<file path="src/rtl/pe_mac_param.sv">
// Output-stationary systolic PE: forwards data east / weight south, multiply-accumulates
// locally with optional saturation and a sticky overflow flag, and offers a shift-chain drain.
module pe_mac_param #(
  parameter int unsigned DATA_W   = 12,
  parameter int unsigned WEIGHT_W = 8,
  parameter int unsigned ACC_W    = 20,
  parameter int unsigned SATURATE = 1
) (
  input  logic                clk,
  input  logic                rst,
  input  logic                en,
  input  logic                in_valid,
  input  logic                in_first,
  input  logic [DATA_W-1:0]   in_data,
  input  logic [WEIGHT_W-1:0] in_weight,
  output logic                out_valid,
  output logic                out_first,
  output logic [DATA_W-1:0]   out_data,
  output logic [WEIGHT_W-1:0] out_weight,
  output logic [ACC_W-1:0]    acc,
  output logic                ovf,
  input  logic                drain_load,
  input  logic                drain_shift,
  input  logic [ACC_W-1:0]    drain_in,
  input  logic                drain_vin,
  output logic [ACC_W-1:0]    drain_out,
  output logic                drain_vout
);

  localparam int unsigned PROD_W = DATA_W + WEIGHT_W;
  localparam int unsigned SUM_W  = ACC_W + 1;

  // The first product of an accumulation must always fit the accumulator.
  if (ACC_W < PROD_W) begin : g_acc_w_check
    $error("pe_mac_param: ACC_W must be >= DATA_W + WEIGHT_W");
  end

  localparam logic [ACC_W-1:0] ACC_MAX = {1'b0, {(ACC_W-1){1'b1}}};
  localparam logic [ACC_W-1:0] ACC_MIN = {1'b1, {(ACC_W-1){1'b0}}};

  logic                valid_q,   valid_d;
  logic                first_q,   first_d;
  logic [DATA_W-1:0]   data_q,    data_d;
  logic [WEIGHT_W-1:0] weight_q,  weight_d;
  logic [ACC_W-1:0]    acc_q,     acc_d;
  logic                ovf_q,     ovf_d;
  logic [ACC_W-1:0]    drain_q,   drain_d;
  logic                drain_v_q, drain_v_d;

  logic signed [PROD_W-1:0] prod_c;
  logic        [SUM_W-1:0]  prod_ext_c;
  logic        [SUM_W-1:0]  base_ext_c;
  logic        [SUM_W-1:0]  sum_c;
  logic                     sum_oor_c;
  logic        [ACC_W-1:0]  result_c;

  // Full-precision product and ACC_W+1 bit sum; out of range when the top two bits differ.
  always_comb begin
    prod_c     = $signed(in_data) * $signed(in_weight);
    prod_ext_c = {{(SUM_W-PROD_W){prod_c[PROD_W-1]}}, prod_c};
    base_ext_c = in_first ? '0 : {acc_q[ACC_W-1], acc_q};
    sum_c      = base_ext_c + prod_ext_c;
    sum_oor_c  = sum_c[ACC_W] ^ sum_c[ACC_W-1];
    result_c   = sum_c[ACC_W-1:0];
    if (sum_oor_c && (SATURATE != 0)) begin
      result_c = sum_c[ACC_W] ? ACC_MIN : ACC_MAX;
    end
  end

  always_comb begin
    valid_d   = valid_q;
    first_d   = first_q;
    data_d    = data_q;
    weight_d  = weight_q;
    acc_d     = acc_q;
    ovf_d     = ovf_q;
    drain_d   = drain_q;
    drain_v_d = drain_v_q;
    if (en) begin
      valid_d  = in_valid;
      first_d  = in_first;
      data_d   = in_data;
      weight_d = in_weight;
      if (in_valid) begin
        acc_d = result_c;
        if (in_first) begin
          ovf_d = 1'b0;
        end else if (sum_oor_c) begin
          ovf_d = 1'b1;
        end
      end
      // Load samples the pre-edge accumulator, enabling a zero-bubble tile switch.
      if (drain_load) begin
        drain_d   = acc_q;
        drain_v_d = 1'b1;
      end else if (drain_shift) begin
        drain_d   = drain_in;
        drain_v_d = drain_vin;
      end
    end
  end

  always_ff @(posedge clk or posedge rst) begin
    if (rst) begin
      valid_q   <= 1'b0;
      first_q   <= 1'b0;
      data_q    <= '0;
      weight_q  <= '0;
      acc_q     <= '0;
      ovf_q     <= 1'b0;
      drain_q   <= '0;
      drain_v_q <= 1'b0;
    end else begin
      valid_q   <= valid_d;
      first_q   <= first_d;
      data_q    <= data_d;
      weight_q  <= weight_d;
      acc_q     <= acc_d;
      ovf_q     <= ovf_d;
      drain_q   <= drain_d;
      drain_v_q <= drain_v_d;
    end
  end

  assign out_valid  = valid_q;
  assign out_first  = first_q;
  assign out_data   = data_q;
  assign out_weight = weight_q;
  assign acc        = acc_q;
  assign ovf        = ovf_q;
  assign drain_out  = drain_q;
  assign drain_vout = drain_v_q;

endmodule

</file>
<file path="config.mk">
export PLATFORM = asap7
export DESIGN_NAME = pe_mac_param
export DESIGN_NICKNAME = d
export VERILOG_FILES = /design/src/rtl/pe_mac_param.sv
export SDC_FILE = /design/constraint.sdc
export NUM_CORES = 1
export LEC_CHECK = 0
export BUFFER_PORTS_ARGS = -buffer_cell BUFx2_ASAP7_75t_R
export CAP_MARGIN = 25
export CORE_UTILIZATION = 30
export CORNER = TC
export DETAILED_ROUTE_END_ITERATION = 16
export PLACE_DENSITY_LB_ADDON = 0.3
export SLEW_MARGIN = 20
export SYNTH_ARGS = -nofsm -noshare
export SYNTH_HDL_FRONTEND = slang
export SYNTH_SLANG_ARGS = --single-unit
export TNS_END_PERCENT = 5
</file>
<file path="constraint.sdc">
# times in ps, capacitances in fF
create_clock -name clk -period 941 [get_ports clk]
set_input_delay 94.1 -clock clk [delete_from_list [all_inputs] [get_ports clk]]
set_output_delay 94.1 -clock clk [all_outputs]
set_load 2 [all_outputs]
</file>
[Word level (Yosys, flattened, before mapping)]
Index checks and enable logic that the tools add are counted.
Storage, ports and cells
  memory bits (writable): 0
  bits of input ports: 48
  ROM bits: 0
  word-level logic and storage cells: 25
  bits in latches: 0
  output and inout bits: 64
  memories: 0
  register bits: 64
Cells by class
  shift operators: 0
  bitwise logic cells: 1
  add/subtract/negate cells: 1
  divide/modulo/power cells: 0
  equal/unequal tests: 0
  magnitude comparators: 0
  reduce and logical (&&, ||, !) cells: 5
  multipliers: 1
  muxes and demuxes: 9
Operators with widths (count)
  $mux 20: 4
  $add 21x21->21: 1
  $mux 21: 1
  $mul 12x8->20: 1
  $mux 1: 4
  $reduce_and 2->1: 2
  $reduce_bool 2->1: 2
  $reduce_and 3->1: 1
  $xor 1x1->1: 1

[Longest topological paths before layout]
Gate-level depths: netlist (run 1).
  word-level depth: 5
  depth in mapped cells: 25

[Least setup slack after synthesis (run 1)]
Ideal clock, no wire load.
  path kind: input to register
  start: in in_weight[2]
  end: reg acc_q[10] (netlist: acc[10])
  data required time: 913.9 ps
  buffers on the path: 3
  cell stages on the path: 23
  arrival time: 919.4 ps
  setup time: 27.1 ps
  path slack: -5.5 ps
  path through: BUFx2 > BUFx2 > NAND2x1 > FAx1 > XOR2x2 > FAx1 > INVx1 > FAx1 > INVx1 > AOI22x1 > OR3x1 > XNOR2x2 > FAx1 > INVx1 > OA211x2 > OA31x2 > OR4x1 > AO21x1 > AO21x1 > AOI21x1 > BUFx4f > AOI211x1 > OAI22x1
On the way
  longest elaborated chain between the ends: 4
Ends and longest elaborated chain
  from (decl): RTL line 15  | input logic [WEIGHT_W-1:0] in_weight,
  $mul 12x8->20 *: RTL line 59  | prod_c = $signed(in_data) * $signed(in_weight);
  $add 21x21->21 *: RTL line 62  | sum_c = base_ext_c + prod_ext_c;
  $mux 20 or $xor 1x1->1 (tied branches): RTL line 66, 63
  $mux 20 *: RTL line 65  | if (sum_oor_c && (SATURATE != 0)) begin
  to (signal assigned): RTL line 109  | acc_q <= '0;
  to (signal assigned): RTL line 118  | acc_q <= acc_d;
  to (decl): RTL line 45  | logic [ACC_W-1:0] acc_q, acc_d;
Every way passes the cells marked *; elsewhere a longest branch is shown, timed or not.
A chain may end at the register's enable or synchronous reset.

[Worst setup path after layout (run 1)]
  start: in in_weight[0]
  end: reg acc_q[3] (netlist: acc[3])
The elaborated chain is that of the path after synthesis.

==> summary.txt, run 1 <==
Setup path
  • Worst Path Arrival: 952 ps
  • CP max stage cell: FAx1
  • Reg2Reg Depth: 22
  • Critical Path Source: in_weight[0]
  • Setup CP Type: in2reg
  • CP endpoint: acc[3]$_DFFE_PP0P_
  • Critical Path RT: 987 ps
  • Buf/Inv on CP: 7
  • CP startpoint kind: input pin
  • Reg2reg start: acc[0]$_DFFE_PP0P_
  • Crit path max-delay family: compound AO/OA/AOI/OAI gates
  • Reg-to-Reg End: acc[3]$_DFFE_PP0P_
  • Crit path largest cell delay: 112 ps
  • Setup crit end kind: register
  • Worst Path Max Fanout: 12
  • Most used cell, CP: INVx1
  • FF-to-FF setup slack: 233 ps
  • Cell count along the critical path: 24
  • Cell chain of the critical path: BUFx2 > INVx1 > OA211x2 > OR2x2 > FAx1 > INVx1 > FAx1 > INVx1 > FAx1 > INVx1 > AOI22x1 > OR3x2 > XNOR2x2 > FAx1 > INVx1 > OA211x2 > OA31x2 > OR4x1 > AO21x1 > AO21x1 > AOI21x1 > BUFx3 > OA22x2 > OA211x2

Pwr
  • VDD IR-drop max: 2.992 mV
  • Design Power: 1.326 mW
  • Pwr/cell area: 9259 mW/mm^2
  • Register share of total power: 9.8%
  • Sw Pwr: 641.2 uW
  • Gate power share: 85.5%
  • Static Leak: 99.19 nW
  • Sw Share: 48.37%
  • Clk network pwr share: 4.6%
  • Int Pwr: 684.3 uW

Run status
  • Status: finished clean

Place
  • Dpl cells: 1,379
  • Worst slack, placed: -41.25 ps
  • Port Buffer Count: 111
  • Post-placement cell area: 141.3 sq um
  • DPL Wire Length: 2337 um
  • GP Congestion: 0.5560

Synthesis
  • Register area share after synthesis: 19.15%
  • Yosys warnings: 1
  • Mean Syn Cell Area: 0.1184 sq um
  • Register bit total from synthesis: 64
  • Largest cells by area after synthesis: DFFASRHQNx1 (19%), FAx1 (12%), NAND2x1 (7.7%)
  • Synth area leader: DFFASRHQNx1
  • Async SR Flop Fraction: 100.0%
  • Mapped Cells: 1,070
  • Synth top area share: 19.15%
  • Main flop type after synthesis: DFFASRHQNx1
  • Post-Syn Area: 126.7 sq um
  • Synth unique cells: 43

Detailed routing
  • DRT Wirelength: 2848 um
  • Detailed-route via count: 9,412
  • DR pass1 iterations: 4
  • Vias per std cell: 6.742
  • Initial drt markers: 203
  • Drt wl/cell: 2.040 um
  • Drt drc: 0
  • Post-route ant nets: 0

Finish
  • Non-Filler Instances: 1,396
  • Synthesis-to-layout area growth: 12.99%
  • Final nets: 1,366
  • Antenna diodes: 0
  • Proportion of layout cells with a drive suffix above 1: 42.86%
  • Post-route cell area: 143.2 sq um

Clock network
  • CTS buffer count: 9
  • # hold bufs at CTS: 0
  • CTS resizes: 0
  • Worst-skew pair later-pin latency: 66 ps
  • Clock root buffer: BUFx4
  • Clk buf depth: 2
  • Clk sinks: 64
  • Clock Pin Slew Worst Setup and Hold Paths: 23 ps
  • CTS tree: done
  • H-tree Lvls: 3

STA
  • Period utilization: 96.20%
  • RSZ-0062 raised after global routing: false
  • Slew @ Worst Pin: 213.8 ps
  • Clock skew: 4.785 ps
  • Final setup violation count: 0
  • Slew headroom: 33.20%
  • Final Max Tran Viols: 0
  • Minimum clock period: 905.2 ps
  • Hold Worst Slack: 56.64 ps
  • Max Clk Rate: 1.105 GHz
  • Final WS setup: 35.77 ps
  • Final Hold Vio Count: 0

Worst hold path
  • Hold Path Class: reg2reg

Floorplanning
  • Ports: 112
  • Core ar.: 415.5 sq um
  • Initial core utilization: 30.49%
  • Chip Width: 22.55 um
  • Overall die height: 22.55 um
  • Num rows: 75
  • Die area: 508.5 sq um

Global routing
  • Overflow after GRT: 0
  • Tot GR Track Use: 6.835%
  • Number of global-route vias before repair: 8,687
  • Largest net degree at the start of global routing: 65
  • First-pass GRT wire length: 4516 um

Run
  • Max-Cap Viols: 0
layer usage:
metal	vias up	wire (um)	track usage, %	share of wire, %
M1	3598	-	-	-
M2	5315	1202	16.67	42
M3	459	1355	13.46	48
M4	40	253	2.192	8.9
M5	0	36	0.9195	1.3
M6	0	0	0	0
M7	-	0	0	0
cells in the mapped netlist, drive strengths merged (9+ instances only):
library cell and instances:
OA22 10, XOR2 24, OA211 46, OR4 17, AOI21 12, AND4 11
DFFASRHQN 64, AOI211 13, AND2 81, OAI21 17, OAI22 9, INV 190
OA21 83, AND3 25, XNOR2 42, BUF 60, NAND2 111, OR3 19
OR2 49, NOR2 28, AO21 25, MAJ 14, FA 76
logic make-up after synthesis:
group	Yosys count	synth area share, %
simple gates	354	25.30
buf+inv	250	10.27
compound gates	245	23.17
fa+ha+maj	90	13.69
xor+xnor	66	8.376
flops	64	19.15
other cells	1	0.03452
through the flow:
step / TNS, ps / utilization (%)
CTS: 0 / 34.41
global placement: -456.3 / 34.01
floorplan: 0 / -
finish: 0 / 34.46
global route: 0 / 34.46
detailed placement: -655.6 / 34.01
worst register-to-register path, stage by stage (launching register included):
cell	delay [ps]
DFFASRHQNx1	79
OR3x1	41
FAx1	22
INVx1	19
FAx1	24
INVx1	20
FAx1	23
INVx1	17
FAx1	22
INVx1	17
FAx1	30
FAx1	38
FAx1	42
INVx1	14
OA211x2	35
OA31x2	27
OR4x1	42
AO21x1	32
AO21x1	33
AOI21x1	23
BUFx3	34
OA22x2	29
OA211x2	26
cell usage in the layout (no fill, tap or decap), types with 13 or more instances in the layout:
| cell | Yosys | routed |
|---|---|---|
| AND2x2 | 81 | 81 |
| AO21x1 | 25 | 25 |
| BUFx2 | 55 | 112 |
| FAx1 | 76 | 76 |
| OR3x1 | 19 | 18 |
| AND3x1 | 25 | 25 |
| BUFx3 | 0 | 45 |
| AOI211x1 | 13 | 13 |
| XNOR2x2 | 40 | 40 |
| OR4x1 | 15 | 15 |
| MAJx2 | 14 | 14 |
| OAI21x1 | 17 | 17 |
| INVx1 | 190 | 189 |
| DFFASRHQNx1 | 64 | 64 |
| XOR2x2 | 24 | 24 |
| NAND2x1 | 111 | 111 |
| OA21x2 | 83 | 83 |
| NOR2x1 | 28 | 28 |
| OR2x2 | 49 | 49 |
| TIEHIx1 | 1 | 64 |
| OA211x2 | 46 | 46 |
repair_timing:
action	4_1_cts	5_1_grt
endpoints found under the setup margin	0	12
setup buffers	0	2
endpoints found under the hold margin	0	0
final cells by class:
cell class	instances	area, sq um
fill	2114	272.4
multi-input combinational	755	89.40
clock inverter	3	0.2916
tie	64	2.799
inverter	190	8.325
sequential	64	24.26
tap	150	4.374
timing repair buffer	158	12.32
clock buffer	12	1.400
state kept, by name, summed over array words and instances (netlist names):
| signal | cells |
|---|---|
| acc | 20 |
| drain_out | 20 |
| out_data | 12 |
| out_weight | 8 |
| drain_vout | 1 |
| out_first | 1 |
| out_valid | 1 |
| ovf | 1 |
power by group through the flow:
stage	clock, mW	combinational [mW]	sequential (mW)
after CTS	0.0638	1.14	0.131
after global placement	0	1.13	0.133
after detailed placement	0	1.13	0.133
after floorplan	0	1.00	0.125
final	0.0616	1.13	0.130
after global routing	0.0667	1.19	0.132
worst min-delay path by stage:
| stage | startpoint | endpoint | slack (ps) | cells past startpoint |
|---|---|---|---|---|
| after floorplan | drain_vout$_DFFE_PP0P_ | drain_vout$_DFFE_PP0P_ | 56 | 1 |
| after global placement | drain_vout$_DFFE_PP0P_ | drain_vout$_DFFE_PP0P_ | 57 | 1 |
| after detailed placement | drain_vout$_DFFE_PP0P_ | drain_vout$_DFFE_PP0P_ | 58 | 1 |
| after CTS | drain_vout$_DFFE_PP0P_ | drain_vout$_DFFE_PP0P_ | 57 | 1 |
| after global routing | in_valid | out_valid$_DFFE_PP0P_ | 59 | 4 |
| final | drain_vout$_DFFE_PP0P_ | drain_vout$_DFFE_PP0P_ | 57 | 1 |
Note: power is estimated with default switching activity, not from simulation.
==> inputs of run 2 (changes only) <==
ABC_AREA = 1   (was default)
CORE_MARGIN = 2   (was default)
==> summary.txt, run 2 <==
Run status
  • Status: finished clean

Finish
  • Most frequent cells in the layout: INVx1 (235), NOR2x1 (122), BUFx2 (112), AND2x2 (88), NAND2x1 (87)
  • Antenna diodes: 0
  • Final nets: 1,334
  • Final Core Density: 34.22%
  • Proportion of layout cells with a drive suffix above 1: 28.40%
  • FILL cells: 1,967
  • Synthesis-to-layout area growth: 11.73%
  • Commonest non-fill, non-tap cell in the layout: INVx1
  • Non-Filler Instances: 1,361

Worst hold path
  • Hold Path Class: reg2reg
  • Hold path depth: 1
  • Hold Path End: out_valid$_DFFE_PP0P_
  • Hold_sp: out_valid$_DFFE_PP0P_

Synthesis
  • Mean Syn Cell Area: 0.1139 sq um
  • Mapped Cells: 1,059
  • Register bit total from synthesis: 64
  • Synth area leader: DFFASRHQNx1
  • Adder-cell share of the synthesized area: 13.84%
  • Async SR Flop Fraction: 100.0%
  • Register area share after synthesis: 20.11%
  • Xor-xnor portion of the synthesized cell area: 8.534%
  • Synth top area share: 20.11%
  • Yosys warnings: 1
  • Main flop type after synthesis: DFFASRHQNx1
  • Largest cells by area after synthesis: DFFASRHQNx1 (20%), FAx1 (13%), NOR2x1 (8.8%)
  • Synth top cells by count: INVx1 (236), NOR2x1 (122), AND2x2 (88)
  • Complex-gate fraction of the synthesized area: 21.00%
  • Top-count cell post-synth: INVx1
  • Synth unique cells: 31
  • Post-synthesis simple-gate area fraction: 24.60%
  • Post-Syn Area: 120.6 sq um
  • Largest family of logic cells by synthesized area: simple AND/OR/NAND/NOR gates

STA
  • Minimum clock period: 855.7 ps
  • Fin Setup TNS: 0 ps
  • Final WS setup: 85.28 ps
  • Slew headroom: 32.27%
  • Slew @ Worst Pin: 216.7 ps
  • Final Max Tran Viols: 0
  • Final Hold Vio Count: 0
  • Period utilization: 90.94%
  • RSZ-0062 raised after global routing: false
  • Max Clk Rate: 1.169 GHz
  • Final setup violation count: 0
  • Hold Worst Slack: 56.92 ps
  • Clock skew: 4.942 ps

Detailed routing
  • Detailed-route via count: 8,287
  • Initial drt markers: 189
  • Vias per std cell: 6.089
  • Wire length on M3: 1110 um
  • Post-route ant nets: 0
  • DRT Wirelength: 2539 um
  • Top sig layer: M5
  • Drt wl/cell: 1.866 um
  • DR pass1 iterations: 4
  • Drt drc: 0
  • M4 routed WL: 206 um
  • M2 Wirelength: 1177 um

Clock network
  • Clock root buffer: BUFx4
  • CTS resizes: 0
  • # hold bufs at CTS: 0
  • Clk buf depth: 2
  • Clock Pin Slew Worst Setup and Hold Paths: 26 ps
  • Worst-skew pair later-pin latency: 67 ps
  • Clk sinks: 64
  • CTS buffer count: 9
  • Setup Buffers After CTS: 0
  • CTS tree: done
  • H-tree Lvls: 3

Setup path
  • FF-to-FF setup slack: 250 ps
  • Reg-to-Reg End: acc[5]$_DFFE_PP0P_
  • Most used cell, CP: OAI21x1
  • Worst Path Arrival: 900 ps
  • CP max stage cell: FAx1
  • Critical Path RT: 986 ps
  • Reg2Reg Depth: 25
  • Worst Path Max Fanout: 20
  • Cell count along the critical path: 27
  • Setup CP Type: in2reg
  • Buf/Inv on CP: 7
  • Reg2reg start: acc[0]$_DFFE_PP0P_
  • Crit path largest cell delay: 69 ps
  • Crit path max-delay family: adder cells
  • Setup crit end kind: register
  • CP startpoint kind: input pin

Floorplanning
  • Initial core utilization: 30.63%
  • Core ar.: 393.8 sq um
  • Chip Width: 24.05 um
  • Overall die height: 24.05 um
  • Num rows: 73
  • Die area: 578.5 sq um
  • Ports: 112

Place
  • Port Buffer Count: 111
  • DPL Wire Length: 2120 um
  • GP Congestion: 0.5475
  • Worst slack, placed: 11.00 ps
  • Dpl cells: 1,345

Global routing
  • Number of global-route vias before repair: 7,772
  • Overflow after GRT: 0
  • Largest net degree at the start of global routing: 65
  • First-pass GRT wire length: 4115 um
  • Tot GR Track Use: 5.375%

Pwr
  • Pwr/cell area: 9186 mW/mm^2
  • VDD IR-drop max: 2.822 mV
  • Static Leak: 87.86 nW

Run
  • Max-Cap Viols: 0
run 2: changes by cell type after synthesis, moves of 28 or more:
cell,previous run,this run
NOR2x1,28,122
OA21x2,83,10
AOI21x1,12,74
OAI21x1,17,67
INVx1,190,236
OR2x2,49,5
AO21x1,25,59
XNOR2x2,40,10
XOR2x2,24,52
run 2: how the worst max path moves through the flow:
stage	startpoint	end	slack (ps)
2_1_floorplan	in_weight[7]	acc[1]$_DFFE_PP0P_	80
3_3_place_gp	in_weight[4]	acc[1]$_DFFE_PP0P_	16
3_5_place_dp	in_weight[4]	acc[1]$_DFFE_PP0P_	11
4_1_cts	in_weight[4]	acc[1]$_DFFE_PP0P_	90
5_1_grt	in_weight[4]	acc[5]$_DFFE_PP0P_	44
6_report	in_weight[4]	acc[5]$_DFFE_PP0P_	85
run 2: worst reg2reg max path, stage by stage, from the launching register on:
cell and delay [ps]:
DFFASRHQNx1 82, NOR2x1 27, NAND2x1 18, FAx1 23
INVx1 19, FAx1 24, INVx1 20, FAx1 24
INVx1 18, FAx1 23, INVx1 17, FAx1 30
FAx1 36, FAx1 44, MAJx2 39, OAI21x1 14
AOI21x1 21, OAI21x1 17, NOR2x1 25, NAND2x1 16
AOI21x1 14, OAI21x1 19, NAND2x2 19, OAI21x1 10
BUFx3 46, OAI21x1 28
run 2: per-layer routing:
metal  vias up  track usage [%]
M1        3260                -
M2        4691            13.90
M6           0                0
M5           0           0.8709
M7           -                0
M3         307            9.489
M4          29            2.102
run 2: metrics by stage:
stage	area, sq um	total power [mW]
after floorplan	123.4	1.073
after global placement	132.9	1.175
after detailed placement	132.9	1.184
after CTS	134.8	1.250
after global routing	134.8	1.308
final	134.8	1.238
run 2: kinds of logic after synthesis:
kind of cell,Yosys count
AOI/OAI and AO/OA,233
xor gates and xnor gates,64
adders and majority gates,85
buffers and inverters,285
DFF,64
other,1
and+or+nand+nor,327
run 2: power by group:
part	internal, mW	switching (mW)	total (mW)
Combinational	0.411	0.636	1.05
Clock	0.0322	0.0337	0.0659
Sequential	0.100	0.0239	0.124
run 2: layout make-up:
type	instances	area (sq um)	area share, %
clock inverter	3	0.2624	0.1947
sequential	64	24.26	18.00
tap	146	4.257	3.159
clock buffer	13	1.575	1.168
multi-input combinational	709	81.98	60.84
inverter	240	10.57	7.844
timing repair buffer	122	9.054	6.719
tie	64	2.799	2.077
==> inputs of run 3 (changes only) <==
CAP_MARGIN = 15   (was 25)
clock period = 750 ps   (was 941 ps; I/O delays follow)
==> summary.txt, run 3 (synthesis gave the netlist of run 2 again) <==
Run status
  • Status: complete, but fails checks
  • Failing checks: negative setup slack

STA
  • Period utilization: 100.1%
  • Clock skew: 7.616 ps
  • Final WS setup: -0.8905 ps
  • Final Max Tran Viols: 0
  • Slew headroom: 33.64%
  • Final Hold Vio Count: 0
  • Max Clk Rate: 1.332 GHz
  • Final setup violation count: 1
  • RSZ-0062 raised after global routing: true
  • Minimum clock period: 750.9 ps
  • Slew @ Worst Pin: 212.3 ps

Floorplanning
  • Num rows: 73
  • Core ar.: 393.8 sq um
  • Overall die height: 24.05 um
  • Ports: 112
  • Chip Width: 24.05 um
  • Initial core utilization: 30.63%
  • Die area: 578.5 sq um

Detailed routing
  • DR pass1 iterations: 3
  • Initial drt markers: 170
  • Post-route ant nets: 0
  • Drt wl/cell: 1.688 um
  • Wire length on M3: 1222 um
  • Detailed-route via count: 9,089
  • DRT Wirelength: 2637 um
  • Vias per std cell: 5.819
  • Drt drc: 0
  • M4 routed WL: 197 um
  • M2 Wirelength: 1172 um

Clock network
  • # hold bufs at CTS: 0
  • Clock root buffer: BUFx4
  • Clk buf depth: 2
  • Worst-skew pair later-pin latency: 70 ps
  • H-tree Lvls: 3
  • Clock Pin Slew Worst Setup and Hold Paths: 29 ps
  • Clk sinks: 64
  • CTS buffer count: 9
  • CTS tree: done

Finish
  • FILL cells: 2,096
  • Final nets: 1,535
  • Synthesis-to-layout area growth: 28.02%
  • Commonest non-fill, non-tap cell in the layout: INVx1
  • Antenna diodes: 0
  • Most frequent cells in the layout: INVx1 (233), BUFx3 (200), NOR2x1 (121), BUFx2 (104), NAND2x1 (85)
  • Proportion of layout cells with a drive suffix above 1: 38.98%
  • Non-Filler Instances: 1,562

Setup path
  • Setup crit end kind: register
  • Worst Path Max Fanout: 6
  • Critical Path Source: in_weight[3]
  • Reg2reg start: acc[0]$_DFFE_PP0P_
  • CP startpoint kind: input pin
  • Critical Path RT: 796 ps
  • Setup CP Type: in2reg
  • Worst Path Arrival: 797 ps

Place
  • DPL Wire Length: 2296 um
  • Port Buffer Count: 111
  • Worst slack, placed: -81.93 ps
  • GP Congestion: 0.5388
  • Dpl cells: 1,531

Global routing
  • Overflow after GRT: 0
  • Number of global-route vias before repair: 8,680
  • Tot GR Track Use: 5.662%
  • Largest net degree at the start of global routing: 65
  • First-pass GRT wire length: 4370 um

Worst hold path
  • Hold_sp: in_first
  • Hold Path Class: in2reg

Run
  • Max-Cap Viols: 0
run 3: worst paths after layout:
| kind | end | slack (ps) | cells past startpoint |
|---|---|---|---|
| min in group asynchronous | out_first$_DFFE_PP0P_ | 55 | 3 |
| worst min register to register | out_valid$_DFFE_PP0P_ | 59 | 1 |
| worst max-delay path | acc[5]$_DFFE_PP0P_ | -0.9 | 26 |
| worst min-delay path | out_first$_DFFE_PP0P_ | 29 | 2 |
| max in group asynchronous | drain_out[17]$_DFFE_PP0P_ | 639 | 3 |
| worst max register to register | acc[5]$_DFFE_PP0P_ | 93 | 26 |
run 3: layout make-up:
cell class                 count  area, sq um  area share, %
clock buffer                  11        1.298         0.8403
sequential                    64        24.26          15.71
tap                          146        4.257          2.757
tie                           64        2.799          1.813
multi-input combinational    709        82.58          53.48
clock inverter                 5       0.4666         0.3021
timing repair buffer         323        28.11          18.20
inverter                     240        10.64          6.893
run 3: per-stage QoR:
| stage | setup TNS (ps) | cell area [sq um] | hold slack, ps | util [%] |
|---|---|---|---|---|
| finish | -0.8905 | 154.4 | 29.03 | 39.21 |
| floorplan | -1196 | 124.1 | 55.64 | - |
| global route | -580.4 | 154.4 | 24.31 | 39.21 |
| global placement | -1526 | 150.5 | 58.15 | 38.20 |
| CTS | 0 | 152.2 | 26.65 | 38.65 |
| detailed placement | -1642 | 150.5 | 58.32 | 38.20 |
run 3: critical path: stages:
cell	delay (ps)
BUFx3	21
BUFx6f	22
NAND2x1	16
FAx1	67
FAx1	59
INVx1	22
FAx1	42
INVx1	19
FAx1	62
XOR2x2	49
AND2x2	26
AND2x2	21
INVx1	9
BUFx3	18
OAI21x1	24
NAND3x1	19
AOI21x1	15
NOR2x1	25
AOI21x1	29
NAND2x1	20
OAI21x1	21
OAI21x1	13
NAND2x1	21
OAI21x1	22
BUFx3	38
OAI21x1	15
run 3: layer usage:
layer	share of wire [%]	global-route usage, %
M7	0	0
M6	0	0
M5	1.7	0.9185
M4	7.5	2.088
M3	46	10.60
M2	44	14.04
run 3: repair_timing:
action                     CTS  global route
gates resized for setup      0            25
pin swaps                    2            51
cloned                       0             1
setup buffers                0            14
setup endpoints to repair   19            21
Power of run 3 is not shown: default switching activity piles up to over one toggle a cycle in this logic, so the estimate is an artifact.
